[src/rtl/divider.sv]
// divider: iterative 32-bit restoring divider, one quotient bit per clock.
// Result {remainder, quotient} is moved to dataOut on OUT, for HILO.
//
// Ports:
//   clk      system clock, rising edge
//   reset    asynchronous reset, active low
//   dataA    dividend, sampled on the start edge only
//   dataB    divisor, sampled on the start edge only
//   Signal   6-bit ALU control code (DIVU starts, OUT transfers)
//   dataOut  {remainder, quotient}, registered, changes only on OUT/reset
//   busy     high while the 32 iterations run
//   done     high while a finished result waits for OUT
//
// Build option: define DIV_SIGNED_EN to honour the signed DIV code.
module divider #(
    parameter int          WIDTH = 32,
    parameter logic [5:0]  DIVU  = 6'b011011,
    parameter logic [5:0]  OUT   = 6'b111111
`ifdef DIV_SIGNED_EN
    ,
    parameter logic [5:0]  DIV   = 6'b011010
`endif
) (
    input  logic               clk,
    input  logic               reset,
    input  logic [WIDTH-1:0]   dataA,
    input  logic [WIDTH-1:0]   dataB,
    input  logic [5:0]         Signal,
    output logic [2*WIDTH-1:0] dataOut,
    output logic               busy,
    output logic               done
);

    typedef enum logic [1:0] {
        IDLE = 2'd0,
        RUN  = 2'd1,
        DONE = 2'd2
    } state_t;

    state_t      r_state;
    logic [31:0] r_div;
    logic [63:0] r_rq;
    logic [5:0]  r_cnt;

    logic        w_start;
    logic [31:0] w_div_ld;
    logic [31:0] w_dvd_ld;
    logic [32:0] w_t;
    logic [33:0] w_d;
    logic [63:0] w_rq_nxt;
    logic [63:0] w_fin;

`ifdef DIV_SIGNED_EN
    logic        r_neg_q;
    logic        r_neg_r;
    logic        r_zero;
    logic        w_sgn;
    logic        w_a_neg;
    logic        w_b_neg;
    logic [31:0] w_rem;
    logic [31:0] w_quo;

    assign w_sgn   = (Signal == DIV);
    assign w_start = (Signal == DIVU) || w_sgn;
    assign w_a_neg = w_sgn && dataA[31];
    assign w_b_neg = w_sgn && dataB[31];
    // Magnitudes; 32'h80000000 maps onto itself, which is its
    // correct unsigned magnitude.
    assign w_dvd_ld = w_a_neg ? -dataA : dataA;
    assign w_div_ld = w_b_neg ? -dataB : dataB;
`else
    assign w_start  = (Signal == DIVU);
    assign w_dvd_ld = dataA;
    assign w_div_ld = dataB;
`endif

    // Shifted partial remainder keeps the bit leaving R's MSB, so the
    // compare stays correct for divisors >= 2^31.
    assign w_t = {r_rq[63:32], r_rq[31]};
    assign w_d = {1'b0, w_t} - {2'b00, r_div};

    always_comb begin
        w_rq_nxt = {w_t[31:0], r_rq[30:0], 1'b0};
        if (!w_d[33]) begin
            w_rq_nxt = {w_d[31:0], r_rq[30:0], 1'b1};
        end
    end

`ifdef DIV_SIGNED_EN
    // Sign fix-up applied once, on the last iteration.
    always_comb begin
        w_rem = w_rq_nxt[63:32];
        w_quo = w_rq_nxt[31:0];
        if (r_neg_r) begin
            w_rem = -w_rq_nxt[63:32];
        end
        if (r_neg_q) begin
            w_quo = -w_rq_nxt[31:0];
        end
        // Zero divisor: core leaves |A| as R, re-signed gives dataA.
        if (r_zero) begin
            w_quo = 32'hFFFF_FFFF;
        end
        w_fin = {w_rem, w_quo};
    end
`else
    assign w_fin = w_rq_nxt;
`endif

    always_ff @(posedge clk or negedge reset) begin
        if (!reset) begin
            r_state <= IDLE;
            r_div   <= 32'd0;
            r_rq    <= 64'd0;
            r_cnt   <= 6'd0;
            dataOut <= 64'd0;
            busy    <= 1'b0;
            done    <= 1'b0;
`ifdef DIV_SIGNED_EN
            r_neg_q <= 1'b0;
            r_neg_r <= 1'b0;
            r_zero  <= 1'b0;
`endif
        end else begin
            unique case (r_state)
                IDLE, DONE: begin
                    if (w_start) begin
                        r_div   <= w_div_ld;
                        r_rq    <= {32'd0, w_dvd_ld};
                        r_cnt   <= 6'd0;
                        busy    <= 1'b1;
                        done    <= 1'b0;
                        r_state <= RUN;
`ifdef DIV_SIGNED_EN
                        r_neg_q <= w_a_neg ^ w_b_neg;
                        r_neg_r <= w_a_neg;
                        r_zero  <= w_sgn && (dataB == 32'd0);
`endif
                    end else if (r_state == DONE
                                 && Signal == OUT) begin
                        dataOut <= r_rq;
                        done    <= 1'b0;
                        r_state <= IDLE;
                    end
                end
                RUN: begin
                    r_cnt <= r_cnt + 6'd1;
                    if (r_cnt == 6'd31) begin
                        r_rq    <= w_fin;
                        busy    <= 1'b0;
                        done    <= 1'b1;
                        r_state <= DONE;
                    end else begin
                        r_rq <= w_rq_nxt;
                    end
                end
                default: begin
                    r_state <= IDLE;
                    busy    <= 1'b0;
                    done    <= 1'b0;
                end
            endcase
        end
    end

endmodule
[config.mk]
export PLATFORM = asap7
export DESIGN_NAME = divider
export DESIGN_NICKNAME = d
export VERILOG_FILES = /design/src/rtl/divider.sv
export SDC_FILE = /design/constraint.sdc
export NUM_CORES = 1
export LEC_CHECK = 0
export BUFFER_PORTS_ARGS = -buffer_cell BUFx4_ASAP7_75t_R
export CAP_MARGIN = 20
export CORE_MARGIN = 1
export CORE_UTILIZATION = 60
export CORNER = TC
export CTS_BUF_LIST = BUFx4_ASAP7_75t_R BUFx8_ASAP7_75t_R
export CTS_CLUSTER_DIAMETER = 50
export DETAILED_ROUTE_END_ITERATION = 8
export GPL_TIMING_DRIVEN = 0
export PLACE_DENSITY_LB_ADDON = 0.08
export SLEW_MARGIN = 0
export SYNTH_ARGS = -nofsm -noshare
export SYNTH_HDL_FRONTEND = slang
export SYNTH_SLANG_ARGS = --single-unit
[constraint.sdc]
# times in ps, capacitances in fF
create_clock -name clk -period 700 [get_ports clk]
set_input_delay 35 -clock clk [delete_from_list [all_inputs] [get_ports clk]]
set_output_delay 35 -clock clk [all_outputs]
set_load 1 [all_outputs]
# Yosys cells after proc, flatten, opt, wreduce, memory -nomap -nowiden
# Index checks and enable logic that the tools add are counted.
# W data, S select, Z words.
[word_totals]
regBits = 170
input_bits = 72
out_inout_bits = 66
wordCells = 43
[op_classes]
n_addsub = 2
n_eq_ne = 8
mux = 16
bitwise = 1
reduce_logical = 9
[op_table]
columns = ["operator", "count"]
rows = [
  ["$mux W64", 2],
  ["$pmux W64 S2", 1],
  ["$sub A33 B32 Y34", 1],
  ["$eq A6 B5 Y1 const B", 2],
  ["$pmux W6 S2", 1],
  ["$reduce_and A2 Y1", 4],
  ["$add A6 B1 Y6 const B", 1],
  ["$eq A6 B6 Y1 const B", 1],
  ["$mux W2", 3],
  ["$mux W6", 1],
  ["$mux W1", 5],
  ["$ne A2 B2 Y1 const B", 2],
  ["$pmux W1 S2", 2],
  ["$pmux W2 S2", 1],
  ["$ne A3 B3 Y1 const B", 1],
  ["$reduce_and A3 Y1", 1],
  ["$eq A2 B1 Y1 const B", 1],
  ["$eq A2 B2 Y1 const B", 1],
  ["$logic_not A2 Y1", 1],
  ["$reduce_bool A2 Y1", 1],
  ["$reduce_or A2 Y1", 1],
  ["$logic_and A1 B1 Y1", 1],
  ["$not A1 Y1", 1],
]

# Depth between registers and ports, before layout
# Gate-level depths: netlist of run 1.
[depth]
word_depth = 5
depth_mapped = 12
depth_no_buf = 11

# Worst setup path after synthesis of run 1
# No wires, ideal clock.
[synth_path]
path_type = "register -> register"
start = "register r_rq[31]"
end = "register r_rq[58]"
t_arrival_ps = 397.4
required_ps = 691.3
setup_slack_ps = 293.9
stages_incl_launch_ff = 11
path_buffers = 0
period_less_slack_ps = 406.1
cell_sequence = "DFFASRHQNx1 AND2x2 FAx1 MAJx2 AO221x1 AO31x2 AND4x1 OA211x2 NOR3x1 OR4x1 AO32x1"
[synth_between]
elab_chain_len = 3
[synth_lines]
columns = ["item", "line_no", "text"]
rows = [
  ["start: declaration", "42", "logic [63:0] r_rq;"],
  ["start signal: assignment", "129", "r_rq <= {32'd0, w_dvd_ld};"],
  ["start signal: assignment", "149", "r_rq <= w_fin;"],
  ["start signal: assignment", "154", "r_rq <= w_rq_nxt;"],
  ["$sub A33 B32 Y34", "80", "assign w_d = {1'b0, w_t} - {2'b00, r_div};"],
  ["$mux W64", "84", "if (!w_d[33]) begin"],
  ["$pmux W64 S2", "125", "unique case (r_state)"],
]
# No other way between the ends.
# A chain may end at the register's enable or synchronous reset.

# Worst setup path after layout of run 1
[layout_path]
start = "register r_div[5]"
end = "register r_rq[61]"
[layout_between]
elab_chain_len = 3
[layout_lines]
columns = ["item", "line_no", "text"]
rows = [
  ["start: declaration", "41", "logic [31:0] r_div;"],
  ["start signal: assignment", "128", "r_div <= w_div_ld;"],
  ["$sub A33 B32 Y34", "80", ""],
  ["$mux W64", "84", ""],
  ["$pmux W64 S2", "125", ""],
]
# No other way between the ends.

==> flow_results.org, run 1 <==
** Run status
- Run status :: finished clean

** Floorplan
- Die outline height :: about 18 um
- Pin placement for this block handled between 100 and 150 I/O pins.
- The floorplan step defined a die boundary enclosing between 300 and 400 um2.
- Die W :: 18.1 um
- The floorplan has 59 rows.
- The core region is ~260 um2.
- Initial Utilization :: about three fifths

** Power and ir drop
- For this design the static power due to leakage is between 150 and 200 nW.
- Summing internal, switching and leakage power gives 0.00156 W.
- Across the VDD grid, the largest voltage drop is 3.49 mV.
- In this run the power density over the cells is between 8000 and 9000 nW/um2.

** Worst setup path
- CP top delay family :: compound AO/OA/AOI/OAI gates
- Crit Path Class :: reg -> reg
- In this run the worst setup path begins at r_div[5].
- In this run the critical register-to-register path is launched from r_div[5].
- The signal on the critical path passes through XOR2x2 -> OR4x1 -> AO31x2 -> AOI211x1 -> OR3x1 -> OA221x2 -> NOR2x2 -> BUFx6f -> AO21x1 -> OA31x2.
- For the worst setup path, the data required time is about 760 ps.
- Maximum net fanout on the critical path :: 10
- Data arrives at the worst endpoint at 509 ps.
- Setup slack, reg-to-reg :: between 200 and 300 ps
- CP bufs+invs :: 1
- Critical Path End Type :: flip-flop
- The largest single stage delay on the critical path is between 80 and 90 ps.
- Critical path startpoint category :: flip-flop
- The slowest stage of the critical path belongs to the cell DFFASRHQNx1.

** Place
- DP HPWL :: between 2000 and 2500 um
- Global placer's final weighted congestion :: 0.607
- Count of input and output buffers :: 137

** Timing
- Slew at the pin with the worst max-slew slack :: around 230 ps
- Setup repair after global routing missed its margin :: no
- For the final database, setup skew stands at around 7.4 ps.
- Final-report max-slew violation count :: 0
- Subtracting the final worst setup slack from the clock period gives around 450 ps.
- Hold WS :: approximately 0.35 ps
- Setup violations remaining at the end of the flow were counted as 0.
- Summed over all failing endpoints, the final setup total negative slack is 0 ps.
- Count of endpoints failing hold in the final timing report :: 0
- Static timing analysis puts the maximum clock frequency at 2.24 GHz.
- Headroom to the max-slew limit came out at roughly 27%.
- The worst path uses between 60% and 70% of the clock period.

** CTS
- No sink is reached through more buffers than the 2 on the longest clock path.
- Clock transition at the registers of the reported paths :: 24 ps
- In this run, post-CTS repair resized a total of 0 instances.
- TritonCTS built the clock tree.
- The cell sitting at the root of the clock tree is a BUFx4.
- Buffers inserted during clock tree synthesis total 17.
- Worst-skew pair later-pin latency :: 83 ps
- Count of clock tree sinks :: 169
- CTS built an H-tree with a depth of 4.

** Final layout
- Leaving out fill and tap cells, the most frequent cells in the layout are DFFASRHQNx1 (169), TIEHIx1 (169), BUFx4 (137).
- Number of fill cells in the layout :: 1348
- Area growth from synthesis to layout :: 24.2%
- Seq. cell area :: 64.1 um2
- Summing all multi-input logic gate instances after layout gives about 79 um2.
- Fraction of layout cells with a size suffix above 1 :: 41.3%
- 0 antenna diodes ended up in the layout.
- The final layout contains approximately 1600 nets.

** Global route
- The first global-routing pass estimated about 5300 um of wire.
- GR Overflow Total :: 0
- Entering global routing, the biggest net connects 65 pins.
- Global routing consumed, over all layers together, 12.6% of the routing resources.
- The via count of the first global-routing pass came to approximately 11000.

** Logic synthesis
- FFs w/ async S/R, synth :: 100%
- Dividing the synthesized area by the synthesized cell count gives 0.144 um2.
- Share of synthesized area occupied by flip-flops and latches :: between 40 and 50%
- For this run, the number of Yosys warnings is 1.
- Yosys cell types :: between 40 and 50
- Most used flip-flop cell after synthesis :: DFFASRHQNx1
- Yosys reg bits :: ~170
- Post-Syn Area :: 155 um2
- Counting every instance in the synthesized netlist gives 1079.

** Routing
- The final layout contains routed wiring with a total length of 3370 um.
- First drt pass iteration count :: 4
- After detailed routing, the M4 layer carries 396 um of wire.
- Final antenna-violating net count :: 0
- M3 Routed Length :: between 1500 and 2000 um
- Wire length per cell after detailed routing :: roughly 2.1 um
- Summing over every cut layer, the via total after detailed routing is between 10000 and 15000.
- Average vias per placed instance :: a little over 7
- The first routing iteration left roughly 400 violations.
- Residual DRC count :: 0
- The detailed router put a total of 1220 um of wire on M2.

** Min path
- In this run the worst hold path is classified as in -> async.

** Run
- Across the run, the number of max-cap violations was 0.
==> synth_stat cells, types with 2 or more instances <==
| cell | number | area share [%] |
|---|---|---|
| OR2x2 | 12 | 0.68 |
| OA21x2 | 89 | 5.9 |
| XNOR2x2 | 40 | 4.1 |
| BUFx2 | 52 | 2.4 |
| XOR2x2 | 12 | 1.2 |
| AND5x1 | 2 | 0.15 |
| AO211x2 | 4 | 0.60 |
| AND2x2 | 59 | 3.3 |
| OR4x1 | 7 | 0.46 |
| BUFx3 | 5 | 0.28 |
| OA211x2 | 30 | 2.3 |
| NOR2x1 | 42 | 2.4 |
| INVx1 | 131 | 3.7 |
| AO21x1 | 67 | 3.8 |
| BUFx6f | 7 | 0.66 |
| NAND3x1 | 5 | 0.52 |
| DFFASRHQNx1 | 169 | 41 |
| AO31x2 | 17 | 2.6 |
| NOR3x1 | 6 | 0.62 |
| AND3x1 | 25 | 1.4 |
| NAND2x1 | 106 | 6.0 |
| AO32x1 | 24 | 1.8 |
| AOI21x1 | 23 | 1.7 |
| XNOR2x1 | 3 | 0.34 |
| OA221x2 | 2 | 0.30 |
| AO22x1 | 9 | 0.76 |
| AOI211x1 | 3 | 0.34 |
| MAJx2 | 18 | 1.5 |
| BUFx4f | 4 | 0.30 |
| OR3x1 | 30 | 1.7 |
| OAI21x1 | 29 | 2.2 |
| AND4x1 | 7 | 0.46 |
| OA31x2 | 10 | 1.4 |
| AO221x1 | 21 | 2.0 |
==> state kept, by name (all words and copies together) (netlist names) <==
name / flops
busy: 1
r_rq: 64
r_state: 2
r_cnt: 6
r_div: 32
dataOut: 64
==> where the power goes <==
group / switching (W) / internal, W
registers: 0.0000922 / 0.000344
logic: 0.000441 / 0.000451
clock network: 0.000131 / 0.0000958
total: 0.000665 / 0.000891
==> logic make-up (layout without fill, tap and decap cells) <==
kind of cell	Yosys count	after routing	synth area share, %
compound gates	332	332	26.0
xor+xnor	55	55	5.72
fa+ha+maj	19	19	1.66
buf+inv	199	454	7.38
flops	169	169	41.3
other cells	1	169	0.0282
simple gates	304	304	17.9
==> through the flow <==
step                      cell area [um2]  utilization (%)  instances  setup WS (ps)
after global placement                180             70.4       1502            270
after global routing                  193             75.4       1620            244
after CTS                             192             75.0       1607            260
after floorplan                       162                -       1247            294
final                                 193             75.4       1620            254
after detailed placement              181             70.7       1504            264
==> final timing paths <==
kind,endpoint,depth (start not counted)
min in group clk,r_rq[23],4
hold / removal,dataOut[51],4
setup / recovery,r_rq[61],10
hold reg to reg,busy,1
max in group asynchronous,dataOut[18],4
setup reg to reg,r_rq[61],10
==> area by class of cell <==
class | instances | area share, %
flip-flops and latches | 169 | 33.3
well taps | 118 | 1.79
plain buffers | 68 | 2.97
multi-input cells | 710 | 41.3
clock inverters | 15 | 1.48
tie cells | 169 | 3.84
inverters | 131 | 2.98
clock buffers | 17 | 1.51
repair buffers | 223 | 10.9
==> worst reg2reg max path, delay by kind of cell (launching register included) <==
family | cells | stage delay (ps)
AO/OA/AOI/OAI | 5 | 167
AND/OR/NAND/NOR | 3 | 95
flip-flops | 1 | 86
XOR/XNOR | 1 | 49
buffers and inverters | 1 | 32
==> routing by layer <==
metal  part of all wire [%]  up-vias  global-route usage (%)
M1                        -     4318                       -
M7                        0        -                       0
M4                       12       99                    2.47
M2                       36     6490                    31.6
M6                        0        0                       0
M5                      2.6        0                    2.65
M3                       49      834                    25.2
==> timing repair <==
action                                 in CTS  in global routing
hold buffers                               71                 13
endpoints found under the hold margin      97                 13
setup buffers                               0                  0
Power figures use the tool's default switching activity.
==> run 2: changes to the inputs <==
--- a/config.mk
+++ b/config.mk
@@ -5,10 +5,11 @@
 export SDC_FILE = /design/constraint.sdc
 export NUM_CORES = 1
 export LEC_CHECK = 0
+export ABC_AREA = 1
 export BUFFER_PORTS_ARGS = -buffer_cell BUFx4_ASAP7_75t_R
 export CAP_MARGIN = 20
 export CORE_MARGIN = 1
-export CORE_UTILIZATION = 60
+export CORE_UTILIZATION = 55
 export CORNER = TC
 export CTS_BUF_LIST = BUFx4_ASAP7_75t_R BUFx8_ASAP7_75t_R
 export CTS_CLUSTER_DIAMETER = 50
==> constraint.sdc (replaced) <==
# times in ps, capacitances in fF
create_clock -name clk -period 400 [get_ports clk]
set_input_delay 20 -clock clk [delete_from_list [all_inputs] [get_ports clk]]
set_output_delay 20 -clock clk [all_outputs]
set_load 1 [all_outputs]
==> flow_results.org, run 2 <==
** Routing
- Top layer in use :: M5 (unchanged)
- The count of unresolved DRC violations after routing is 0 (unchanged).
- The detailed-routed wire length on M4 came to 327 um (was 396 um).
- The post-detailed-route count of antenna-violating nets is 0 (unchanged).
- The number of DRC markers after the initial detailed-route iteration was 207 (was 392).
- Routed length on M2 :: 1400 um (was 1220 um)
- The average via count per standard cell is 6.51 (was 7.25).
- DR vias :: 12400 (was 11700)
- The M3 wirelength from detailed routing was 1700 um (was 1660 um).
- The length of the first detailed-routing pass in iterations was 4 (unchanged).
- Wire length per cell after detailed routing :: 1.84 um (was 2.08 um)
- Routed wire length :: 3520 um (was 3370 um)

** Timing
- The worst slew slack as a fraction of its limit was 31.9% (was 27.1%).
- Total negative setup slack :: 0 ps (unchanged)
- Max Clock Skew :: 8.96 ps (was 7.42 ps)
- Setup repair after global routing missed its margin :: no (unchanged)
- The final critical delay including setup and external delays came to 378 ps (was 446 ps).
- Slew at the pin with the worst max-slew slack :: 218 ps (was 233 ps)
- The max-slew violation count is 0 (unchanged).
- The ratio of final minimum period to clock period came to 94.5% (was 63.7%).
- Count of endpoints failing hold in the final timing report :: 0 (unchanged)
- Highest attainable clock frequency :: 2.65 GHz (was 2.24 GHz)
- Count of final setup violators :: 0 (unchanged)

** Global route
- Largest net degree at the start of global routing :: 68 (was 65)
- Global router's overall resource usage :: 11.6% (was 12.6%)
- The via count of the first global-routing pass was 11500 (was 10500).
- First-pass GRT wire length :: 5670 um (was 5310 um)
- The total congestion overflow came to 0 (unchanged).

** CTS
- The post-CTS resize count came to 0 (unchanged).
- The clock net sink count came to 169 (unchanged).
- The count of H-tree levels built during CTS is 4 (unchanged).
- CTS tree :: done (unchanged)
- The TritonCTS buffer count was 17 (unchanged).
- The worst-case clock buffer depth came to 2 (unchanged).
- Worst-skew pair later-pin latency :: 85 ps (was 83 ps)
- The root buffer cell is BUFx4 (unchanged).
- The clock-pin slew reported for the worst setup and hold paths after clock tree synthesis was 23 ps (was 24 ps).

** Power and ir drop
- The total power consumption of the routed design was 0.00320 W (was 0.00156 W).
- The leakage power figure came to 151 nW (about the same).
- The peak ir drop on the vdd network is 6.11 mV (was 3.49 mV).
- Power density cells :: 15400 nW/um2 (was 8080 nW/um2)

** Place
- The total placed instance area is 192 um2 (was 181 um2).
- The half-perimeter wire length after placement is 2720 um (was 2460 um).
- Count of input and output buffers :: 137 (unchanged)
- Global placer's final weighted congestion :: 0.576 (was 0.607)

** Logic synthesis
- The most repeated cell in the gate-level netlist after synthesis is INVx1 (was DFFASRHQNx1).
- Gate count after technology mapping :: 1300 (was 1079)
- Yosys reg bits :: 169 (unchanged)
- The top cell type's share of synthesized area was 38.5% (was 41.3%).
- The count of warnings emitted by yosys was 1 (unchanged).
- Yosys cell types :: 34 (was 43)
- The sequential element share of the synthesized area was 38.5% (was 41.3%).
- Post-Syn Area :: 166 um2 (was 155 um2)
- The average size of a mapped cell came to 0.128 um2 (was 0.144 um2).
- Area contributors post-synth: DFFASRHQNx1 (38%), NOR2x1 (9.6%), OAI21x1 (8.4%) (was DFFASRHQNx1 (41%), NAND2x1 (6.0%), OA21x2 (5.9%)).
- Commonest cells in the netlist :: INVx1 (233), NOR2x1 (183), DFFASRHQNx1 (169) (was DFFASRHQNx1 (169), INVx1 (131), NAND2x1 (106))
- The most frequently used flop master after synthesis is DFFASRHQNx1 (unchanged).
- FFs w/ async S/R, synth :: 100% (unchanged)
- Cell type with the highest aggregate area in the netlist :: DFFASRHQNx1 (unchanged)

** Worst setup path
- The nature of the critical path startpoint was a flip-flop (unchanged).
- Required time of the critical path :: 461 ps (was 763 ps)
- Slowest library cell on the worst path :: DFFASRHQNx1 (unchanged)
- Crit Path Class :: reg -> reg (unchanged)
- Critical Path End Type :: flip-flop (unchanged)
- Crit path DAT :: 439 ps (was 509 ps)
- The peak per-stage delay on the critical path came to 90 ps (was 86 ps).
- CP bufs+invs :: 2 (was 1)
- Cells along the critical path: INVx1 -> AOI22x1 -> AOI21x1 -> AOI21x1 -> OAI21x1 -> AOI21x1 -> OAI21x1 -> BUFx3 -> OAI21x1 -> OAI21x1 (was XOR2x2 -> OR4x1 -> AO31x2 -> AOI211x1 -> OR3x1 -> OA221x2 -> NOR2x2 -> BUFx6f -> AO21x1 -> OA31x2).
- In this design, the critical path's most frequently occurring cell is OAI21x1.
- The peak fanout along the critical path came to 10 (unchanged).
- The largest delay contributor family on the critical path is compound AO/OA/AOI/OAI gates (unchanged).

** Min path
- Hold crit path type :: in -> reg (was in -> async)

** Final layout
- The antenna diode count was 0 (unchanged).
- Net count reported at finish :: 1841 (was 1562)
- Highest-count cells in the layout ignoring fill and taps :: INVx1 (233), BUFx2 (184), NOR2x1 (183) (was DFFASRHQNx1 (169), TIEHIx1 (169), BUFx4 (137))
- The final design instance area without fill is 208 um2 (was 193 um2).
- Fraction of layout cells with a size suffix above 1 :: 27.0% (was 41.3%)
- Leading cell type in the layout, fill and taps excluded :: INVx1
- The growth of design area from synthesis to finish was 24.8% (was 24.2%).
- Core utilization of the finished layout :: 69.4% (was 75.4%)
- Regs by FF count :: dataOut: 64 flops, r_rq: 64 flops, r_div: 32 flops (unchanged)

** Floorplan
- The starting density of the core is 55.6% (was 60.7%).
- The height of the die came to 19.4 um (was 18.1 um).
- Row Count :: 64 (was 59)
- The floorplan core area is 300 um2 (was 255 um2).
- The floorplan die area came to 376 um2 (was 327 um2).
- The number of top-level pins is 138 (unchanged).
- Die W :: 19.4 um (was 18.1 um)

** Run
- Max-cap viol count :: 0 (unchanged)

** Run status
- Run status: finished clean (unchanged).
run 2: changes by cell type after synthesis, sizes merged, moves of 47 or more:
| cell | before | now |
|---|---|---|
| AOI21 | 23 | 70 |
| NOR2 | 43 | 190 |
| NAND2 | 106 | 161 |
| OAI21 | 29 | 120 |
| OA21 | 89 | 4 |
| INV | 131 | 238 |
run 2: layout make-up:
class | instances | area [um2]
Buffer | 54 | 4.40
Clock buffer | 18 | 3.00
Clock inverter | 13 | 2.00
Fill cell | 1651 | 91.7
Inverter | 238 | 10.5
Multi-Input combinational cell | 838 | 87.5
Sequential cell | 169 | 64.1
Tap cell | 128 | 3.73
Tie cell | 169 | 7.39
Timing Repair Buffer | 281 | 25.3
run 2: layer usage:
layer / up-vias / track usage, %
M1: 4847 / -
M2: 6771 / 28.8
M3: 707 / 22.8
M4: 105 / 2.42
M5: 0 / 2.53
M6: 0 / 0
M7: - / 0
run 2: logic make-up (layout without fill, tap and decap cells):
group	after synthesis	after routing	share of synthesized area (%)
adder cells (fa/ha/maj)	2	2	0.201
AO/OA/AOI/OAI	339	339	22.2
buffers and inverters	292	604	8.94
XOR/XNOR	65	65	6.28
AND/OR/NAND/NOR	432	432	23.8
flip-flops	169	169	38.5
other	1	169	0.0263
run 2: what timing repair did:
item,CTS,global route
hold endpoints to repair,111,5
setup endpoints to repair,0,8
setup buffers,0,2
hold buffers,137,3
run 2: worst paths after layout:
kind	from	to	slack, ps	depth (start not counted)
min reg2reg	r_rq[5]	r_rq[5]	67	1
max in group asynchronous	reset	r_rq[60]	284	6
max reg2reg	r_rq[32]	r_rq[56]	22	10
min in group asynchronous	reset	r_rq[21]	19	6
max	r_rq[32]	r_rq[56]	22	10
min	dataB[9]	r_div[9]	6	5
run 2: stage by stage:
stage / std cells / setup slack [ps] / hold WS, ps
finish: 1908 / 22.0 / 6.42
global route: 1908 / 9.89 / 0.977
CTS: 1903 / 14.7 / 0.0919
detailed placement: 1735 / 15.5 / 38.9
global placement: 1733 / 17.1 / 52.1
floorplan: 1468 / 59.5 / -1.16
run 2: tightest hold or removal path, cell delays in order:
cell	delay [ps]
BUFx2	15
BUFx4	24
BUFx2	18
AND3x1	14
AO21x1	17
run 2: report_power, final:
group,leakage [nW],switching (W),total (W),internal (W)
clock,5.77,0.000210,0.000375,0.000164
sequential,26.7,0.000163,0.000748,0.000585
combinational,119,0.00125,0.00207,0.000823
total,151,0.00162,0.00320,0.00157
==> run 3: changes to the inputs <==
--- a/config.mk
+++ b/config.mk
@@ -5,16 +5,17 @@
 export SDC_FILE = /design/constraint.sdc
 export NUM_CORES = 1
 export LEC_CHECK = 0
-export ABC_AREA = 1
+export ABC_AREA = 0
 export BUFFER_PORTS_ARGS = -buffer_cell BUFx4_ASAP7_75t_R
 export CAP_MARGIN = 20
 export CORE_MARGIN = 1
 export CORE_UTILIZATION = 55
 export CORNER = TC
 export CTS_BUF_LIST = BUFx4_ASAP7_75t_R BUFx8_ASAP7_75t_R
-export CTS_CLUSTER_DIAMETER = 50
+export CTS_CLUSTER_DIAMETER = 30
 export DETAILED_ROUTE_END_ITERATION = 8
 export GPL_TIMING_DRIVEN = 0
+export HOLD_SLACK_MARGIN = 10.0
 export PLACE_DENSITY_LB_ADDON = 0.08
 export SLEW_MARGIN = 0
 export SYNTH_ARGS = -nofsm -noshare
==> flow_results.org, run 3 (synthesized netlist as in run 1, its figures left out) <==
** Run
- Max-cap viol count :: 0 (unchanged)

** CTS
- The clock tree from TritonCTS is done (unchanged).
- The clock net sink count came to 169 (unchanged).
- Root Buffer :: BUFx4 (unchanged)
- The clock insertion delay at the later pin of the skew report came to 84 ps (was 85 ps).
- The worst-case clock buffer depth is 2 (unchanged).
- The count of H-tree levels built during CTS was 4 (unchanged).
- The TritonCTS buffer count was 17 (unchanged).
- Clock transition at the registers of the reported paths :: 20 ps (was 23 ps)

** Global route
- GR Overflow Total :: 0 (unchanged)
- Number of global-route vias before repair :: 11500 (about the same)
- The wire length of the first global-routing pass was 5690 um (was 5670 um).
- Global router's overall resource usage :: 12.8% (was 11.6%)
- Largest net degree at the start of global routing :: 52 (was 68)

** Place
- Global placer's final weighted congestion :: 0.599 (was 0.576)
- Count of input and output buffers :: 137 (unchanged)
- The cell count after placement is 1509 (was 1735).
- The total placed instance area is 181 um2 (was 192 um2).
- DP HPWL :: 2530 um (was 2720 um)
- Placement Setup Slack :: -33.3 ps (was 15.5 ps)

** Run status
- Run status: finished with violations (was finished clean).
- Violations in the final reports :: negative setup slack

** Timing
- Least setup slack across all paths after layout :: -5.24 ps (was 22.0 ps)
- Final-report max-slew violation count :: 0 (unchanged)
- Relative max-transition margin :: 38.2% (was 31.9%)
- Setup repair after global routing missed its margin :: yes (was no)
- The final critical delay including setup and external delays is 405 ps (was 378 ps).
- The final hold violation count came to 0 (unchanged).
- Slew at the pin with the worst max-slew slack :: 198 ps (was 218 ps)
- Count of final setup violators :: 9 (was 0)
- The setup total negative slack came to -15.8 ps (was 0 ps).
- Highest attainable clock frequency :: 2.47 GHz (was 2.65 GHz)
- Max Clock Skew :: 6.37 ps (was 8.96 ps)
- Hold WS :: 15.7 ps (was 6.42 ps)
- Final worst-path cycle share :: 101% (was 94.5%)

** Worst setup path
- The peak fanout along the critical path came to 4 (was 10).
- Terminus of the critical flop-to-flop path :: r_rq[62] (was r_rq[56])
- Critical path startpoint category :: flip-flop (unchanged)
- The beginning of the worst register-to-register path is r_div[0] (was r_rq[32]).
- The worst-case reg-to-reg path depth came to 11 (was 10).
- The required time at the endpoint of the critical path was 477 ps (was 461 ps).
- The arrival time of data at the critical path endpoint came to 482 ps (was 439 ps).
- The critical path class is reg -> reg (unchanged).
- The critical path endpoint category is a flip-flop (unchanged).
- The flop-to-flop setup slack was -5 ps (was 22 ps).

** Min path
- Endpoint, Worst Hold :: r_div[26] (was r_div[9])
- Hold crit path type :: in -> reg (unchanged)
- WHS Path Cells :: 5 (unchanged)
- The start point of the worst min-delay path was dataB[26] (was dataB[9]).

** Final layout
- The filler cell count is 1371 (was 1651).
- The final-stage net count was 1747 (was 1841).
- Fin cells :: 1809 (was 1908)
- Regs by FF count :: dataOut: 64 flops, r_rq: 64 flops, r_div: 32 flops (unchanged)
- The most common cell after layout, fill and taps aside is BUFx2 (was INVx1).
- Antenna cell count :: 0 (unchanged)
- Area growth from synthesis to layout :: 33.8% (was 24.8%)
- The final design instance area without fill was 207 um2 (was 208 um2).
- The share of post-route cells with drive strength above 1 is 48.1% (was 27.0%).
- Highest-count cells in the layout ignoring fill and taps :: BUFx2 (242), DFFASRHQNx1 (169), TIEHIx1 (169) (was INVx1 (233), BUFx2 (184), NOR2x1 (183))

** Floorplan
- The number of rows in the core area is 61 (was 64).
- Die Footprint :: 353 um2 (was 376 um2)
- The height of the die was 18.8 um (was 19.4 um).
- The number of top-level pins was 138 (unchanged).
- The starting density of the core came to 56.2% (was 55.6%).
- Standard cell core area :: 276 um2 (was 300 um2)
- The die width is 18.8 um (was 19.4 um).

** Routing
- Routed wire length :: 3690 um (was 3520 um)
- The average via count per standard cell is 6.99 (was 6.51).
- The wire length per cell is 2.04 um (was 1.84 um).
- Final antenna-violating net count :: 0 (unchanged)
- First drt pass iteration count :: 4 (unchanged)
- Starting DRC count in detailed routing :: 310 (was 207)
- The via count of the routed design came to 12600 (was 12400).
- Residual DRC count :: 0 (unchanged)

** Power and ir drop
- The leakage power figure was 171 nW (was 151 nW).
- The peak ir drop on the vdd network came to 5.32 mV (was 6.11 mV).
- The total power per unit cell area was 14100 nW/um2 (was 15400 nW/um2).
run 3: changes by cell type in the layout (fill, tap and decap cells not counted), sizes merged, moves of 24 or more:
cell / delta
OR3: +29
INV: -106
OAI21: -91
XOR2: -29
BUF: +142
AND3: -24
AO21: -39
OA21: +85
AND2: +45
NOR2: -146
NAND2: -55
AOI21: -47
run 3: metrics by stage:
step	utilization (%)	power, W
after detailed placement	65.7	0.00230
after floorplan	-	0.00208
after global routing	75.2	0.00301
after CTS	73.6	0.00283
after global placement	65.3	0.00229
final	75.2	0.00293
run 3: worst max-delay path: stages, from the launching register on:
cell and delay, ps:
DFFASRHQNx1 65, INVx1 17, AND2x2 24, FAx1 23, MAJx2 37, AO221x1 39
AND4x1 27, OA31x2 28, OA211x2 41, OA21x2 29, OR4x1 36, AO32x1 30
run 3: what timing repair did:
| action | CTS | global route |
|---|---|---|
| cloned | 3 | 2 |
| resized for setup | 13 | 13 |
| setup buffers | 40 | 32 |
| pin swaps | 15 | 35 |
| endpoints found under the setup margin | 32 | 29 |
| endpoints found under the hold margin | 182 | 16 |
| hold buffers | 175 | 16 |
run 3: power breakdown:
group,total (W),internal [W],switching (W)
sequential,0.000736,0.000602,0.000134
combinational,0.00181,0.000949,0.000861
clock,0.000380,0.000180,0.000200
run 3: worst max-delay path by stage:
| stage | startpoint | end | slack (ps) | cells after the start |
|---|---|---|---|---|
| floorplan | r_rq[31] | r_rq[58] | 0.8 | 10 |
| finish | r_div[0] | r_rq[62] | -5 | 11 |
| detailed placement | r_div[5] | r_rq[40] | -33 | 10 |
| global placement | r_div[5] | r_rq[40] | -32 | 10 |
| CTS | r_div[0] | r_rq[62] | -8 | 11 |
| global route | r_div[0] | r_rq[62] | -12 | 11 |
run 3: metal layers:
metal / wire (um) / global-route usage (%)
M2: 1320 / 29.8
M3: 1850 / 26.1
M4: 417 / 3.69
M5: 105 / 3.18
M6: 0 / 0
M7: 0 / 0
run 3: final cells by class:
class	count	area, um2	share of cell area [%]
Tap cell	122	3.56	1.72
Buffer	68	5.93	2.86
Multi-Input combinational cell	711	79.7	38.4
Clock buffer	20	3.43	1.65
Clock inverter	12	1.31	0.633
Sequential cell	169	64.1	30.9
Timing Repair Buffer	407	36.3	17.5
Tie cell	169	7.39	3.56
Inverter	131	5.80	2.80
